### src/rtl/spi_sync_fifo.sv
// spi_sync_fifo: single-clock byte FIFO between the APB register block and the SPI shifter.
// Circular RAM with read/write pointers and an occupancy counter.
// DataOut is registered, so read data appears one cycle after the read is sampled.
// Full/empty come straight from the registered count, so no input reaches an output
// without passing through a flop.
// Optional build macro FIFO_STATUS_EN adds three status outputs:
//   level     - current occupancy
//   overflow  - sticky, set by a rejected write
//   underflow - sticky, set by a rejected read
// Both sticky flags clear only on reset.
// DEPTH must be a power of two (>= 2) so the pointers wrap by natural overflow.

module spi_sync_fifo #(
    parameter int unsigned DATA_WIDTH = 8,
    parameter int unsigned DEPTH      = 16,
    parameter int unsigned ADDR_WIDTH = $clog2(DEPTH)
) (
    input  logic                  clk_i,
    input  logic                  rst_n,
    input  logic                  w_en,
    input  logic                  r_en,
    input  logic [DATA_WIDTH-1:0] DataIn,
    output logic [DATA_WIDTH-1:0] DataOut,
    output logic                  full,
    output logic                  empty
`ifdef FIFO_STATUS_EN
    ,
    output logic [ADDR_WIDTH:0]   level,
    output logic                  overflow,
    output logic                  underflow
`endif
);

    localparam int unsigned CountWidth = ADDR_WIDTH + 1;
    localparam logic [ADDR_WIDTH:0] FullCount = CountWidth'(DEPTH);

    // Storage is deliberately left unreset; stale contents are unreachable after
    // reset because both pointers and the count return to zero.
    logic [DATA_WIDTH-1:0] mem [DEPTH];

    logic [ADDR_WIDTH-1:0] wr_ptr_q, wr_ptr_d;
    logic [ADDR_WIDTH-1:0] rd_ptr_q, rd_ptr_d;
    logic [ADDR_WIDTH:0]   count_q, count_d;
    logic [DATA_WIDTH-1:0] dout_q, dout_d;

    logic full_int;
    logic empty_int;
    logic r_accept;
    logic w_accept;

    // Flags derived from the registered count only.
    always_comb begin
        full_int  = (count_q == FullCount);
        empty_int = (count_q == '0);
    end

    // A read is honoured only when data is present; a write is honoured when there
    // is space or when an accepted read frees a slot on the same edge.
    // There is no bypass: when empty, the read is rejected even if a write arrives.
    always_comb begin
        r_accept = r_en && !empty_int;
        w_accept = w_en && (!full_int || r_accept);
    end

    // Next-state for pointers, occupancy and read data.
    always_comb begin
        wr_ptr_d = wr_ptr_q;
        rd_ptr_d = rd_ptr_q;
        count_d  = count_q;
        dout_d   = dout_q;
        if (w_accept) begin
            wr_ptr_d = wr_ptr_q + ADDR_WIDTH'(1);
        end
        if (r_accept) begin
            rd_ptr_d = rd_ptr_q + ADDR_WIDTH'(1);
            dout_d   = mem[rd_ptr_q];
        end
        unique case ({w_accept, r_accept})
            2'b10:   count_d = count_q + CountWidth'(1);
            2'b01:   count_d = count_q - CountWidth'(1);
            default: count_d = count_q;
        endcase
    end

    // Control state with asynchronous active-low reset.
    always_ff @(posedge clk_i or negedge rst_n) begin
        if (!rst_n) begin
            wr_ptr_q <= '0;
            rd_ptr_q <= '0;
            count_q  <= '0;
            dout_q   <= '0;
        end else begin
            wr_ptr_q <= wr_ptr_d;
            rd_ptr_q <= rd_ptr_d;
            count_q  <= count_d;
            dout_q   <= dout_d;
        end
    end

    // Storage write port; no reset so it can map onto RAM.
    always_ff @(posedge clk_i) begin
        if (w_accept) begin
            mem[wr_ptr_q] <= DataIn;
        end
    end

    assign DataOut = dout_q;
    assign full    = full_int;
    assign empty   = empty_int;

`ifdef FIFO_STATUS_EN
    logic overflow_q, overflow_d;
    logic underflow_q, underflow_d;

    // Sticky error flags: set by any rejected request, held until reset.
    always_comb begin
        overflow_d  = overflow_q  | (w_en && !w_accept);
        underflow_d = underflow_q | (r_en && !r_accept);
    end

    // Status flag registers.
    always_ff @(posedge clk_i or negedge rst_n) begin
        if (!rst_n) begin
            overflow_q  <= 1'b0;
            underflow_q <= 1'b0;
        end else begin
            overflow_q  <= overflow_d;
            underflow_q <= underflow_d;
        end
    end

    assign level     = count_q;
    assign overflow  = overflow_q;
    assign underflow = underflow_q;
`endif

endmodule

### config.mk
export PLATFORM = ihp-sg13g2
export DESIGN_NAME = spi_sync_fifo
export DESIGN_NICKNAME = d
export VERILOG_FILES = /design/src/rtl/spi_sync_fifo.sv
export SDC_FILE = /design/constraint.sdc
export NUM_CORES = 1
export LEC_CHECK = 0
export BUFFER_PORTS_ARGS = -buffer_cell sg13g2_buf_4
export CORE_ASPECT_RATIO = 1.1
export CORE_UTILIZATION = 45
export CTS_BUF_LIST = sg13g2_buf_4 sg13g2_buf_8
export CTS_CLUSTER_DIAMETER = 50
export DETAILED_ROUTE_END_ITERATION = 8
export SLEW_MARGIN = 30
export SYNTH_ARGS = -nofsm -noshare
export SYNTH_HDL_FRONTEND = slang
export SYNTH_SLANG_ARGS = --single-unit
### constraint.sdc
create_clock -name clk_i -period 1.9 [get_ports clk_i]
set_clock_uncertainty 0.2 [all_clocks]
set_input_delay 0.095 -clock clk_i [delete_from_list [all_inputs] [get_ports clk_i]]
set_output_delay 0.095 -clock clk_i [all_outputs]
set_load 0.05 [all_outputs]
# After elaboration in Yosys (flattened, before gate mapping)

Memories as Yosys holds them, arrays and structs flattened. A register that Yosys moved wholly into a read port is not among the register bits.
Index checks and enable logic that the tools add are counted.

Add/subtract/negate cells: 4
Equality and inequality tests: 3
Multiplexer cells: 3
Reduce and logical (&&, ||, !) cells: 8

Operators by type and width:

| kind                                                               | number |
|---|---|
| 5-bit one-hot mux with 2 select lines                              | 1 |
| 4-bit by 1-bit adder with 4-bit output, second input constant      | 2 |
| 5-bit by 1-bit adder with 5-bit output, second input constant      | 1 |
| 5-bit == test, second input constant                               | 1 |
| 5-bit zero test                                                    | 1 |
| 5-bit by 1-bit subtractor with 5-bit output, second input constant | 1 |
| 1-bit zero test                                                    | 3 |
| 2-bit by 1-bit == test with 1-bit output, second input constant    | 1 |
| 2-bit == test, second input constant                               | 1 |
| 1-bit logical AND                                                  | 2 |
| 1-bit two-way mux                                                  | 2 |
| 2-bit nonzero test                                                 | 1 |
| 1-bit logical OR                                                   | 1 |

Flip-flop bits (word level): 13
Bits in writable memories: 128
Bits of input ports: 12
Output and inout bits: 10
Logic and storage cells: 22
Memories kept: 1

Memory list:

| memory | words | width | read ports | clocked after Yosys merged registers in | write ports | line | source |
|---|---|---|---|---|---|---|---|
| mem    | 16    | 8     | 1          | 1                                       | 1           | 39   | `logic [DATA_WIDTH-1:0] mem [DEPTH];` |

# Logic depth before layout (Yosys ltp)

Gate-level depths: netlist (run 1).

Depth after elaboration: 7
Gate-level depth with buffers: 7
Mapped depth without buffers: 4

# Worst setup path before layout (run 1)

Ideal clock, no wire load.

Path type: reg-to-reg
Start point: reg rd_ptr_q[1]
End point: reg dout_q[2], in the netlist DataOut[2], read port of mem
Setup time: 123 ps
Data arrival time: 1115 ps
Required time: 1577 ps
Setup slack: 461 ps
Stages on the path, launching flop included: 7
Path buffers: 2
Clock period less this slack: 1439 ps
Path through: dfrbpq_1 buf_1 buf_2 mux4_1 mux2_1 mux2_1 mux2_1

RTL lines:

| element                | line | source |
|---|---|---|
| start, declared        | 42   | `logic [ADDR_WIDTH-1:0] rd_ptr_q, rd_ptr_d;` |
| start signal, assigned | 94   | `rd_ptr_q <= rd_ptr_d;` |
| end, declared          | 44   | `logic [DATA_WIDTH-1:0] dout_q, dout_d;` |

# Final worst setup path (run 1)

Start point: in w_en
End point: mem mem[10][0]

Cells in the longest elaborated chain, start to end: 3

Ends and longest elaborated chain:

| element                                 | line | source |
|---|---|---|
| start, declared                         | 20   | `input logic w_en,` |
| 1-bit logical AND                       | 62   | `w_accept = w_en && (!full_int \|\| r_accept);` |
| 1-bit two-way mux                       | 102  | `if (w_accept) begin` |
| 1-bit two-way mux (not written as such) | 103  | `mem[wr_ptr_q] <= DataIn;` |
| end, declared                           | 39   |  |

No other way between the ends.

==> flow_metrics.tcl, run 1 <==
set metrics [dict create \
    max_slew_margin_pct 68.1 \
    crit_fanout 8 \
    yosys-top-cells-area "dfrbpq_1 (57%), mux2_1 (21%), mux4_1 (9.6%)" \
    regToRegStartpoint "wr_ptr_q[0]" \
    portBuffers 21 \
    initial_core_util_pct 45.8 \
    fin_crit_ns 1.83 \
    power_switching_mw 2.97 \
    dp_hpwl_um 15600 \
    timing.final.ws_setup_ns 0.0746 \
    synth_top_area_share_pct 57.4 \
    drt_iter0_markers 155 \
    grtUsagemetal2_pct 17.1 \
    syn_avg_cell_area_sq_um 26.1 \
    vias 4194 \
    dpl-instance-area_sq_mm 0.0139 \
    hold_violations 0 \
    fmax_ghz 0.548 \
    cts_buffers 49 \
    startpoint "w_en" \
    drt_pass1_iterations 4 \
    yosys-top-cells-count "dfrbpq_1 (149), mux2_1 (148), mux4_1 (32)" \
    whs_endpoint "DataOut[0]" \
    cp-end-kind "flip-flop" \
    min_delay_path_depth 2 \
    ff2ff_path_depth 4 \
    grt_overflow 0 \
    antenna_found_initial 0 \
    via_per_inst 5.95 \
    num_io_pins 22 \
    syn_inst 487 \
    r2r_slack_ns 0.12 \
    clk_latency_ns 0.30 \
    yosysMostFrequentCell "dfrbpq_1" \
    dieArea_sq_mm 0.0413 \
    yosysSeqAreaShare_pct 57.4 \
    status "finished with violations" \
    hold_class "flip-flop to flip-flop" \
    p_leak_nw 894 \
    nWellTaps 0 \
    nets 708 \
    violations "max-fanout violations" \
    drv_fanout 1 \
    drive_above_1_share_pct 12.9 \
    p_sw_share_pct 22.1 \
    tightest_slew_ns 0.800 \
    powerDensity_mw_per_mm2 872 \
    ant_nets 0 \
    fin_util_pct 55.2 \
    yosysWarningCount 1 \
    drt_wl_total_um 21100 \
    die_y_um 211 \
    grt_pass1_vias 4671 \
    ir_drop_mv 7.49 \
    antenna_cells 0 \
    total_power_mw 13.4 \
    dp_slack_ns 0.0700 \
    grt_max_degree 17 \
    required_ns 1.88 \
    cts_tree "done" \
    place_congestion 0.462 \
    finalInstanceArea_sq_mm 0.0153 \
    dp_cells 632 \
    clockPowerShare_pct 21.6 \
    finalSetupViolCount 0 \
    critical_path_class "primary input to flip-flop" \
    r2r_end "mem[10][0]" \
    track_usage_pct 7.02 \
    wl_per_cell_um 30.0 \
    grt-busiest-layer "Metal2" \
    grtUsagemetal3_pct 11.5 \
    h-tree-depth 5 \
    clkTransAtPathRegs_ns 0.03 \
    pwr-share-comb_pct 26.7 \
    internal_power_mw 10.4 \
    die_x_um 195 \
    min_from "DataOut[0]" \
    startpoint_type "primary input" \
    cts_root_buffer "buf_8" \
    drc 0 \
    cts_max_path_buffers 3 \
    fin_setup_tns_ns 0 \
    clkSinkCount 149 \
    hold_slack_ns 0.108 \
    grt_pass1_wl_um 32600 \
    fin_crit_sh_pct 96.1 \
    worstPathArrival_ns 1.81 \
    core_area_sq_mm 0.0278 \
    max_cap_violations 0 \
    synth-seq-cells 149 \
    syn2layout_area_growth_pct 20.7 \
    pwr-share-seq_pct 51.8 \
    metal4_usage_pct 0.0539 \
    synth_area_leader_cell "dfrbpq_1" \
    slew_viol_final 0 \
    ys.flop_type "dfrbpq_1" \
    yosysUniqueCellTypes 28 \
    netlist_area_sq_mm 0.0127 \
    row_count 46 \
    fillCellCount 1387 \
    stdcell_count 705 \
]
## power by group through the flow
stage / Sequential (mW) / Clock (mW) / Combinational [mW]
after floorplan: 6.79 / 0 / 2.79
after global placement: 6.92 / 0 / 3.48
after detailed placement: 6.97 / 0 / 3.54
after CTS: 6.94 / 2.92 / 3.59
after global routing: 7.05 / 3.07 / 3.83
final: 6.93 / 2.89 / 3.57
## cell families (layout without fill, tap and decap cells)
group / Yosys count / in the layout / synth area share, %
multiplexers: 180 / 180 / 30.7
flip-flops: 149 / 149 / 57.4
AO/OA/AOI/OAI: 18 / 18 / 1.58
buffers and inverters: 64 / 155 / 4.35
AND/OR/NAND/NOR: 65 / 65 / 4.77
other: 1 / 128 / 0.0571
XOR/XNOR: 10 / 10 / 1.14
## flip-flops by register name, summed over array words and instances (netlist names)
signal	flops
mem	128
DataOut	8
count_q	5
rd_ptr_q	4
wr_ptr_q	4
## critical path, stage by stage
cell and delay [ns]:
dlygate4sd3_1 0.35, buf_4 0.09, nor2b_1 0.16, nand2_1 0.17
nor3_1 0.64, mux2_1 0.29
## how the worst max path moves through the flow
stage | depth (start not counted) | endpoint | slack, ns
after detailed placement | 4 | mem[14][2] | 0.07
final | 6 | mem[10][0] | 0.07
after CTS | 6 | mem[14][7] | 0.05
after floorplan | 6 | DataOut[2] | 0.46
after global routing | 6 | mem[10][0] | -0.002
after global placement | 6 | mem[5][5] | 0.14
## placed cells by master, fill, tap and decap left out, types with 2 or more instances in the layout
cell	count
buf_4	23
a21oi_1	6
and2_1	4
o21ai_1	4
a221oi_1	6
nor2_1	9
buf_8	53
nand2b_1	3
nor3_2	4
nor4_1	2
buf_1	38
dlygate4sd3_1	11
dfrbpq_1	149
xnor2_1	7
nand2_1	5
tiehi	128
xor2_1	3
nand4_1	5
mux2_1	148
nor3_1	9
inv_1	19
nand3_1	11
nand3b_1	3
mux4_1	32
nor2b_1	8
buf_2	11
## final cells by class
cell class	instances	area (sq um)	share of cell area, %
clock buffers	49	1160	7.53
clock inverters	11	59.9	0.390
flip-flops and latches	149	7300	47.6
tie cells	128	929	6.05
multi-input cells	273	4880	31.8
inverters	8	43.5	0.284
repair buffers	87	983	6.41
## per-layer routing
metal | vias to the layer above | wire length, um
Metal3 | 53 | 9540
Metal2 | 1915 | 11200
Metal1 | 2226 | -
Metal5 | - | 0
Metal4 | 0 | 384
## what timing repair did
item	4_1_cts	5_1_grt
gates resized for setup	0	3
hold endpoints to repair	88	0
setup buffers	0	2
endpoints found under the setup margin	0	20
hold buffers	11	0
(Power assumes the default switching activity.)
==> run 2, diff against run 1 <==
--- a/config.mk
+++ b/config.mk
@@ -7,8 +7,9 @@
 export LEC_CHECK = 0
 export BUFFER_PORTS_ARGS = -buffer_cell sg13g2_buf_4
 export CORE_ASPECT_RATIO = 1.1
+export CORE_MARGIN = 20
 export CORE_UTILIZATION = 45
-export CTS_BUF_LIST = sg13g2_buf_4 sg13g2_buf_8
+export CTS_BUF_LIST = sg13g2_buf_4
 export CTS_CLUSTER_DIAMETER = 50
 export DETAILED_ROUTE_END_ITERATION = 8
 export SLEW_MARGIN = 30
==> flow_metrics.tcl, run 2 (synthesis results as in run 1) <==
set metrics [dict create \
    h-tree-depth 5 \
    drive_above_1_share_pct 12.8 \
    fmax_ghz 0.540 \
    status "finished with violations" \
    drt_wl_total_um 20800 \
    cts_tree "done" \
    regToRegStartpoint "count_q[1]" \
    p_leak_nw 856 \
    power_switching_mw 2.76 \
    die_y_um 216 \
    core_area_sq_mm 0.0272 \
    worstPathArrival_ns 1.92 \
    via_per_inst 5.97 \
    dieArea_sq_mm 0.0433 \
    required_ns 1.97 \
    wl_per_cell_um 29.2 \
    grt_pass1_wl_um 32600 \
    violations "max-fanout violations" \
    place_congestion 0.473 \
    fin_util_pct 55.3 \
    clockPowerShare_pct 14.3 \
    cp-end-kind "flip-flop" \
    regMostFlops "mem" \
    drc 0 \
    largest_reg_flops 128 \
    r2r_end "count_q[1]" \
    pwr-share-seq_pct 56.2 \
    vias 4259 \
    max_cap_violations 0 \
    r2r_slack_ns 0.05 \
    grt_overflow 0 \
    fin_crit_sh_pct 97.5 \
    metal4_usage_pct 0.110 \
    cts_root_buffer "buf_4" \
    nWellTaps 0 \
    tightest_slew_ns 0.778 \
    rsz0062_at_grt "false" \
    drv_fanout 1 \
    clkTransAtPathRegs_ns 0.04 \
    ff_latch_area_sq_mm 0.00730 \
    slew_viol_final 0 \
    fillCellCount 1388 \
    startpoint_type "flip-flop" \
    critical_path_class "flip-flop to flip-flop" \
    fin_crit_ns 1.85 \
    track_usage_pct 6.60 \
    ir_drop_mv 5.85 \
    drt_iter0_markers 146 \
    hold_violations 0 \
    portBuffers 21 \
    drt_pass1_iterations 5 \
    final_common_cell "dfrbpq_1" \
    internal_power_mw 9.51 \
    path_cells "buf_1, nor4_1, a21oi_1, a221oi_1, a221oi_1, dlygate4sd3_1" \
    max_slew_margin_pct 69.0 \
    num_io_pins 22 \
    ant_nets 0 \
    grtUsagemetal3_pct 11.7 \
    critPathMostFrequentCell "a221oi_1" \
    antenna_found_initial 0 \
    p_sw_share_pct 22.5 \
    row_count 45 \
    syn2layout_area_growth_pct 18.3 \
    nets 716 \
    final_cell_mix "dfrbpq_1 (149), mux2_1 (148), tiehi (128), buf_4 (71), buf_1 (47)" \
    grt_max_degree 17 \
    die_x_um 200 \
    multiInputGateArea_sq_mm 0.00489 \
    stdcell_count 713 \
    crit_fanout 6 \
    grt_pass1_vias 4760 \
    dp_hpwl_um 15300 \
    ff2ff_path_depth 6 \
    slowest_stage "dlygate4sd3_1" \
    dp_cells 631 \
    pwr-share-comb_pct 29.5 \
    clkSinkCount 149 \
    grtUsagemetal2_pct 14.8 \
    hold_class "primary input to asynchronous set/reset pin" \
    finalSetupViolCount 0 \
    powerDensity_mw_per_mm2 815 \
    cpPeakStageDelay_ns 0.41 \
    cts_buffers 49 \
    grt-busiest-layer "Metal2" \
    cts_max_path_buffers 3 \
    initial_core_util_pct 46.8 \
    antenna_cells 0 \
    clk_latency_ns 0.39 \
]
-- run 2: changes by cell type in the layout (fill, tap and decap cells not counted) --
cell           before  now
buf_1              38   47
and4_2              0    1
and4_1              1    0
nor3_1              9    8
buf_2              11    5
dlygate4sd3_1      11   12
buf_4              23   71
nor3_2              4    5
buf_8              53    9
-- run 2: stage by stage --
step / instance area (sq um) / setup TNS, ns / total power [mW] / setup slack [ns] / hold WS, ns
global route: 15000 / 0 / 12.8 / 0.00894 / 0.0412
global placement: 13900 / 0 / 10.4 / 0.00411 / 0.0944
finish: 15000 / 0 / 12.3 / 0.0479 / 0.0775
floorplan: 13600 / 0 / 9.58 / 0.461 / -0.00799
CTS: 14900 / 0 / 12.3 / 0.0565 / 0.0585
detailed placement: 13900 / -0.196 / 10.5 / -0.0313 / 0.0955
-- run 2: worst max-delay path by stage --
stage                      from  slack [ns]         end  cells past startpoint
finish               count_q[1]        0.05  count_q[1]                      6
global route        wr_ptr_q[0]       0.009  mem[14][7]                      4
CTS                  count_q[2]        0.06   mem[8][2]                      5
detailed placement  wr_ptr_q[0]       -0.03  mem[11][3]                      3
global placement    wr_ptr_q[2]       0.004  mem[15][5]                      3
floorplan           rd_ptr_q[1]        0.46  DataOut[2]                      6
-- run 2: metal layers --
layer,vias up,wire length [um]
Metal1,2238,-
Metal5,-,0
Metal2,1958,10500
Metal3,63,9930
Metal4,0,356
-- run 2: timing repair --
| action | 4_1_cts | 5_1_grt |
|---|---|---|
| resized for setup | 3 | 2 |
| hold buffers | 12 | 0 |
| setup buffers | 1 | 9 |
| setup endpoints to repair | 16 | 72 |
| pin swaps | 1 | 2 |
| endpoints found under the hold margin | 101 | 0 |
-- run 2: power groups by stage --
stage               clock network (mW)  logic, mW  registers, mW
floorplan                            0       2.79           6.79
finish                            1.76       3.62           6.89
CTS                               1.79       3.60           6.91
global placement                     0       3.50           6.91
detailed placement                   0       3.55           6.96
global route                      1.93       3.90           7.01
-- run 2: worst max-delay path: cells and delay by family (launching register included) --
family | cells | cell delay (ns)
AND/OR/NAND/NOR | 1 | 0.30
AO/OA/AOI/OAI | 3 | 0.54
flip-flops | 1 | 0.18
buffers and inverters | 2 | 0.53
-- run 2: final cells by class --
type | instances | area share [%]
multi-input combinational | 273 | 32.5
timing repair buffer | 95 | 7.40
tie | 128 | 6.17
clock inverter | 11 | 0.398
sequential | 149 | 48.5
clock buffer | 49 | 4.73
inverter | 8 | 0.289
==> run 3, diff against run 2 <==
--- a/config.mk
+++ b/config.mk
@@ -8,10 +8,11 @@
 export BUFFER_PORTS_ARGS = -buffer_cell sg13g2_buf_4
 export CORE_ASPECT_RATIO = 1.1
 export CORE_MARGIN = 20
-export CORE_UTILIZATION = 45
+export CORE_UTILIZATION = 50
 export CTS_BUF_LIST = sg13g2_buf_4
 export CTS_CLUSTER_DIAMETER = 50
 export DETAILED_ROUTE_END_ITERATION = 8
+export PLACE_DENSITY_LB_ADDON = 0.3
 export SLEW_MARGIN = 30
 export SYNTH_ARGS = -nofsm -noshare
 export SYNTH_HDL_FRONTEND = slang
==> flow_metrics.tcl, run 3 (synthesis results as in run 1) <==
set metrics [dict create \
    ant_nets 0 \
    drt_wl_total_um 20900 \
    worstPathArrival_ns 1.86 \
    wl_per_cell_um 29.5 \
    cp-end-kind "flip-flop" \
    hold_slack_ns 0.0810 \
    nWellTaps 0 \
    metal4_usage_pct 0 \
    grtUsagemetal3_pct 11.6 \
    fin_util_pct 60.7 \
    row_count 43 \
    critical_path_class "flip-flop to flip-flop" \
    antenna_cells 0 \
    hold_class "primary input to flip-flop" \
    violations "max-fanout violations" \
    antenna_found_initial 0 \
    routed-wl-metal3_um 9250 \
    cts_root_buffer "buf_4" \
    num_io_pins 22 \
    syn2layout_area_growth_pct 17.7 \
    fmax_ghz 0.559 \
    regMostFlops "mem" \
    hold_violations 0 \
    clk_latency_ns 0.40 \
    drc 0 \
    ir_drop_mv 10.2 \
    h-tree-depth 5 \
    dp_hpwl_um 15000 \
    cpPeakStageDelay_ns 0.26 \
    grt_pass1_vias 4618 \
    fin_crit_sh_pct 94.2 \
    critPathTopFamily "simple AND/OR/NAND/NOR gates" \
    grt-busiest-layer "Metal2" \
    place_congestion 0.473 \
    path_buf_inv 3 \
    dp_cells 631 \
    wirelength_metal2_um 11400 \
    slowest_stage "nand3_1" \
    cts_tree "done" \
    grt_pass1_wl_um 32000 \
    clkSinkCount 149 \
    powerDensity_mw_per_mm2 815 \
    dieArea_sq_mm 0.0398 \
    core_area_sq_mm 0.0247 \
    nets 712 \
    vias 4215 \
    initial_core_util_pct 51.6 \
    track_usage_pct 7.23 \
    cts_max_path_buffers 3 \
    path_cells "buf_1, nor4_1, nand3_1, buf_1, nand3_1, buf_8, mux2_1" \
    grt_max_degree 17 \
    fin_crit_ns 1.79 \
    required_ns 1.97 \
    via_per_inst 5.94 \
    clkTransAtPathRegs_ns 0.04 \
    slew_viol_final 0 \
    die_y_um 207 \
    finalSetupViolCount 0 \
    max_cap_violations 0 \
    drt_iter0_markers 187 \
    routed-wl-metal4_um 202 \
    status "finished with violations" \
    grtUsagemetal2_pct 18.1 \
    tightest_slew_ns 0.826 \
    grt_overflow 0 \
    max_slew_margin_pct 67.1 \
    startpoint_type "flip-flop" \
    stdcell_count 709 \
    cts_buffers 49 \
    portBuffers 21 \
    largest_reg_flops 128 \
    final_cell_mix "dfrbpq_1 (149), mux2_1 (148), tiehi (128), buf_4 (75), buf_1 (43)" \
    drive_above_1_share_pct 12.7 \
    p_leak_nw 705 \
    drv_fanout 1 \
    die_x_um 192 \
    final_common_cell "dfrbpq_1" \
    crit_fanout 7 \
    drt_pass1_iterations 4 \
]
## run 3: power by group
part / switching, mW / internal [mW] / total, mW
clock: 0.814 / 0.958 / 1.77
combinational: 1.35 / 2.20 / 3.54
sequential: 0.584 / 6.30 / 6.88
total: 2.74 / 9.46 / 12.2
## run 3: what timing repair did
item                                   CTS  global route
setup endpoints to repair                8            35
setup buffers                            2             5
endpoints found under the hold margin  115             0
hold buffers                            11             0
pin swaps                                0             2
gates resized for setup                  0             3
## run 3: worst paths after layout
path                                  from          to  slack, ns  cells after the start
worst max-delay path            count_q[0]   mem[3][7]       0.11                      7
worst min register to register  DataOut[6]  DataOut[6]       0.11                      2
worst max register to register  count_q[0]   mem[3][7]       0.11                      7
min in group asynchronous            rst_n  count_q[0]       0.09                      2
max in group asynchronous            rst_n  DataOut[2]       1.09                      3
worst min-delay path             DataIn[5]   mem[8][5]       0.08                      3
## run 3: layer usage
metal / part of all wire, % / vias to the layer above
Metal1: - / 2233
Metal2: 55 / 1927
Metal3: 44 / 55
Metal5: 0 / -
Metal4: 0.97 / 0
## run 3: worst register-to-register path: cells and delay by family, from the launching register on
kind | cells | stage delay, ns
AND/OR/NAND/NOR | 3 | 0.65
multiplexers | 1 | 0.17
flip-flops | 1 | 0.19
buffers and inverters | 3 | 0.46
## run 3: per-stage QoR
step / instance area [sq um] / setup slack [ns] / power [mW] / setup TNS, ns
after floorplan: 13600 / 0.461 / 9.58 / 0
after global placement: 13900 / 0.0152 / 10.3 / 0
after detailed placement: 13900 / -0.0198 / 10.5 / -0.115
after CTS: 14800 / 0.0142 / 12.2 / 0
after global routing: 15000 / -0.00516 / 12.8 / -0.0103
final: 15000 / 0.110 / 12.2 / 0
## run 3: cell type report
| cell class | count | area [sq um] |
|---|---|---|
| Timing Repair Buffer | 91 | 1040 |
| Sequential cell | 149 | 7300 |
| Clock inverter | 11 | 59.9 |
| Tie cell | 128 | 929 |
| Clock buffer | 49 | 711 |
| Multi-Input combinational cell | 273 | 4880 |
| Inverter | 8 | 43.5 |
| Fill cell | 1179 | 9690 |
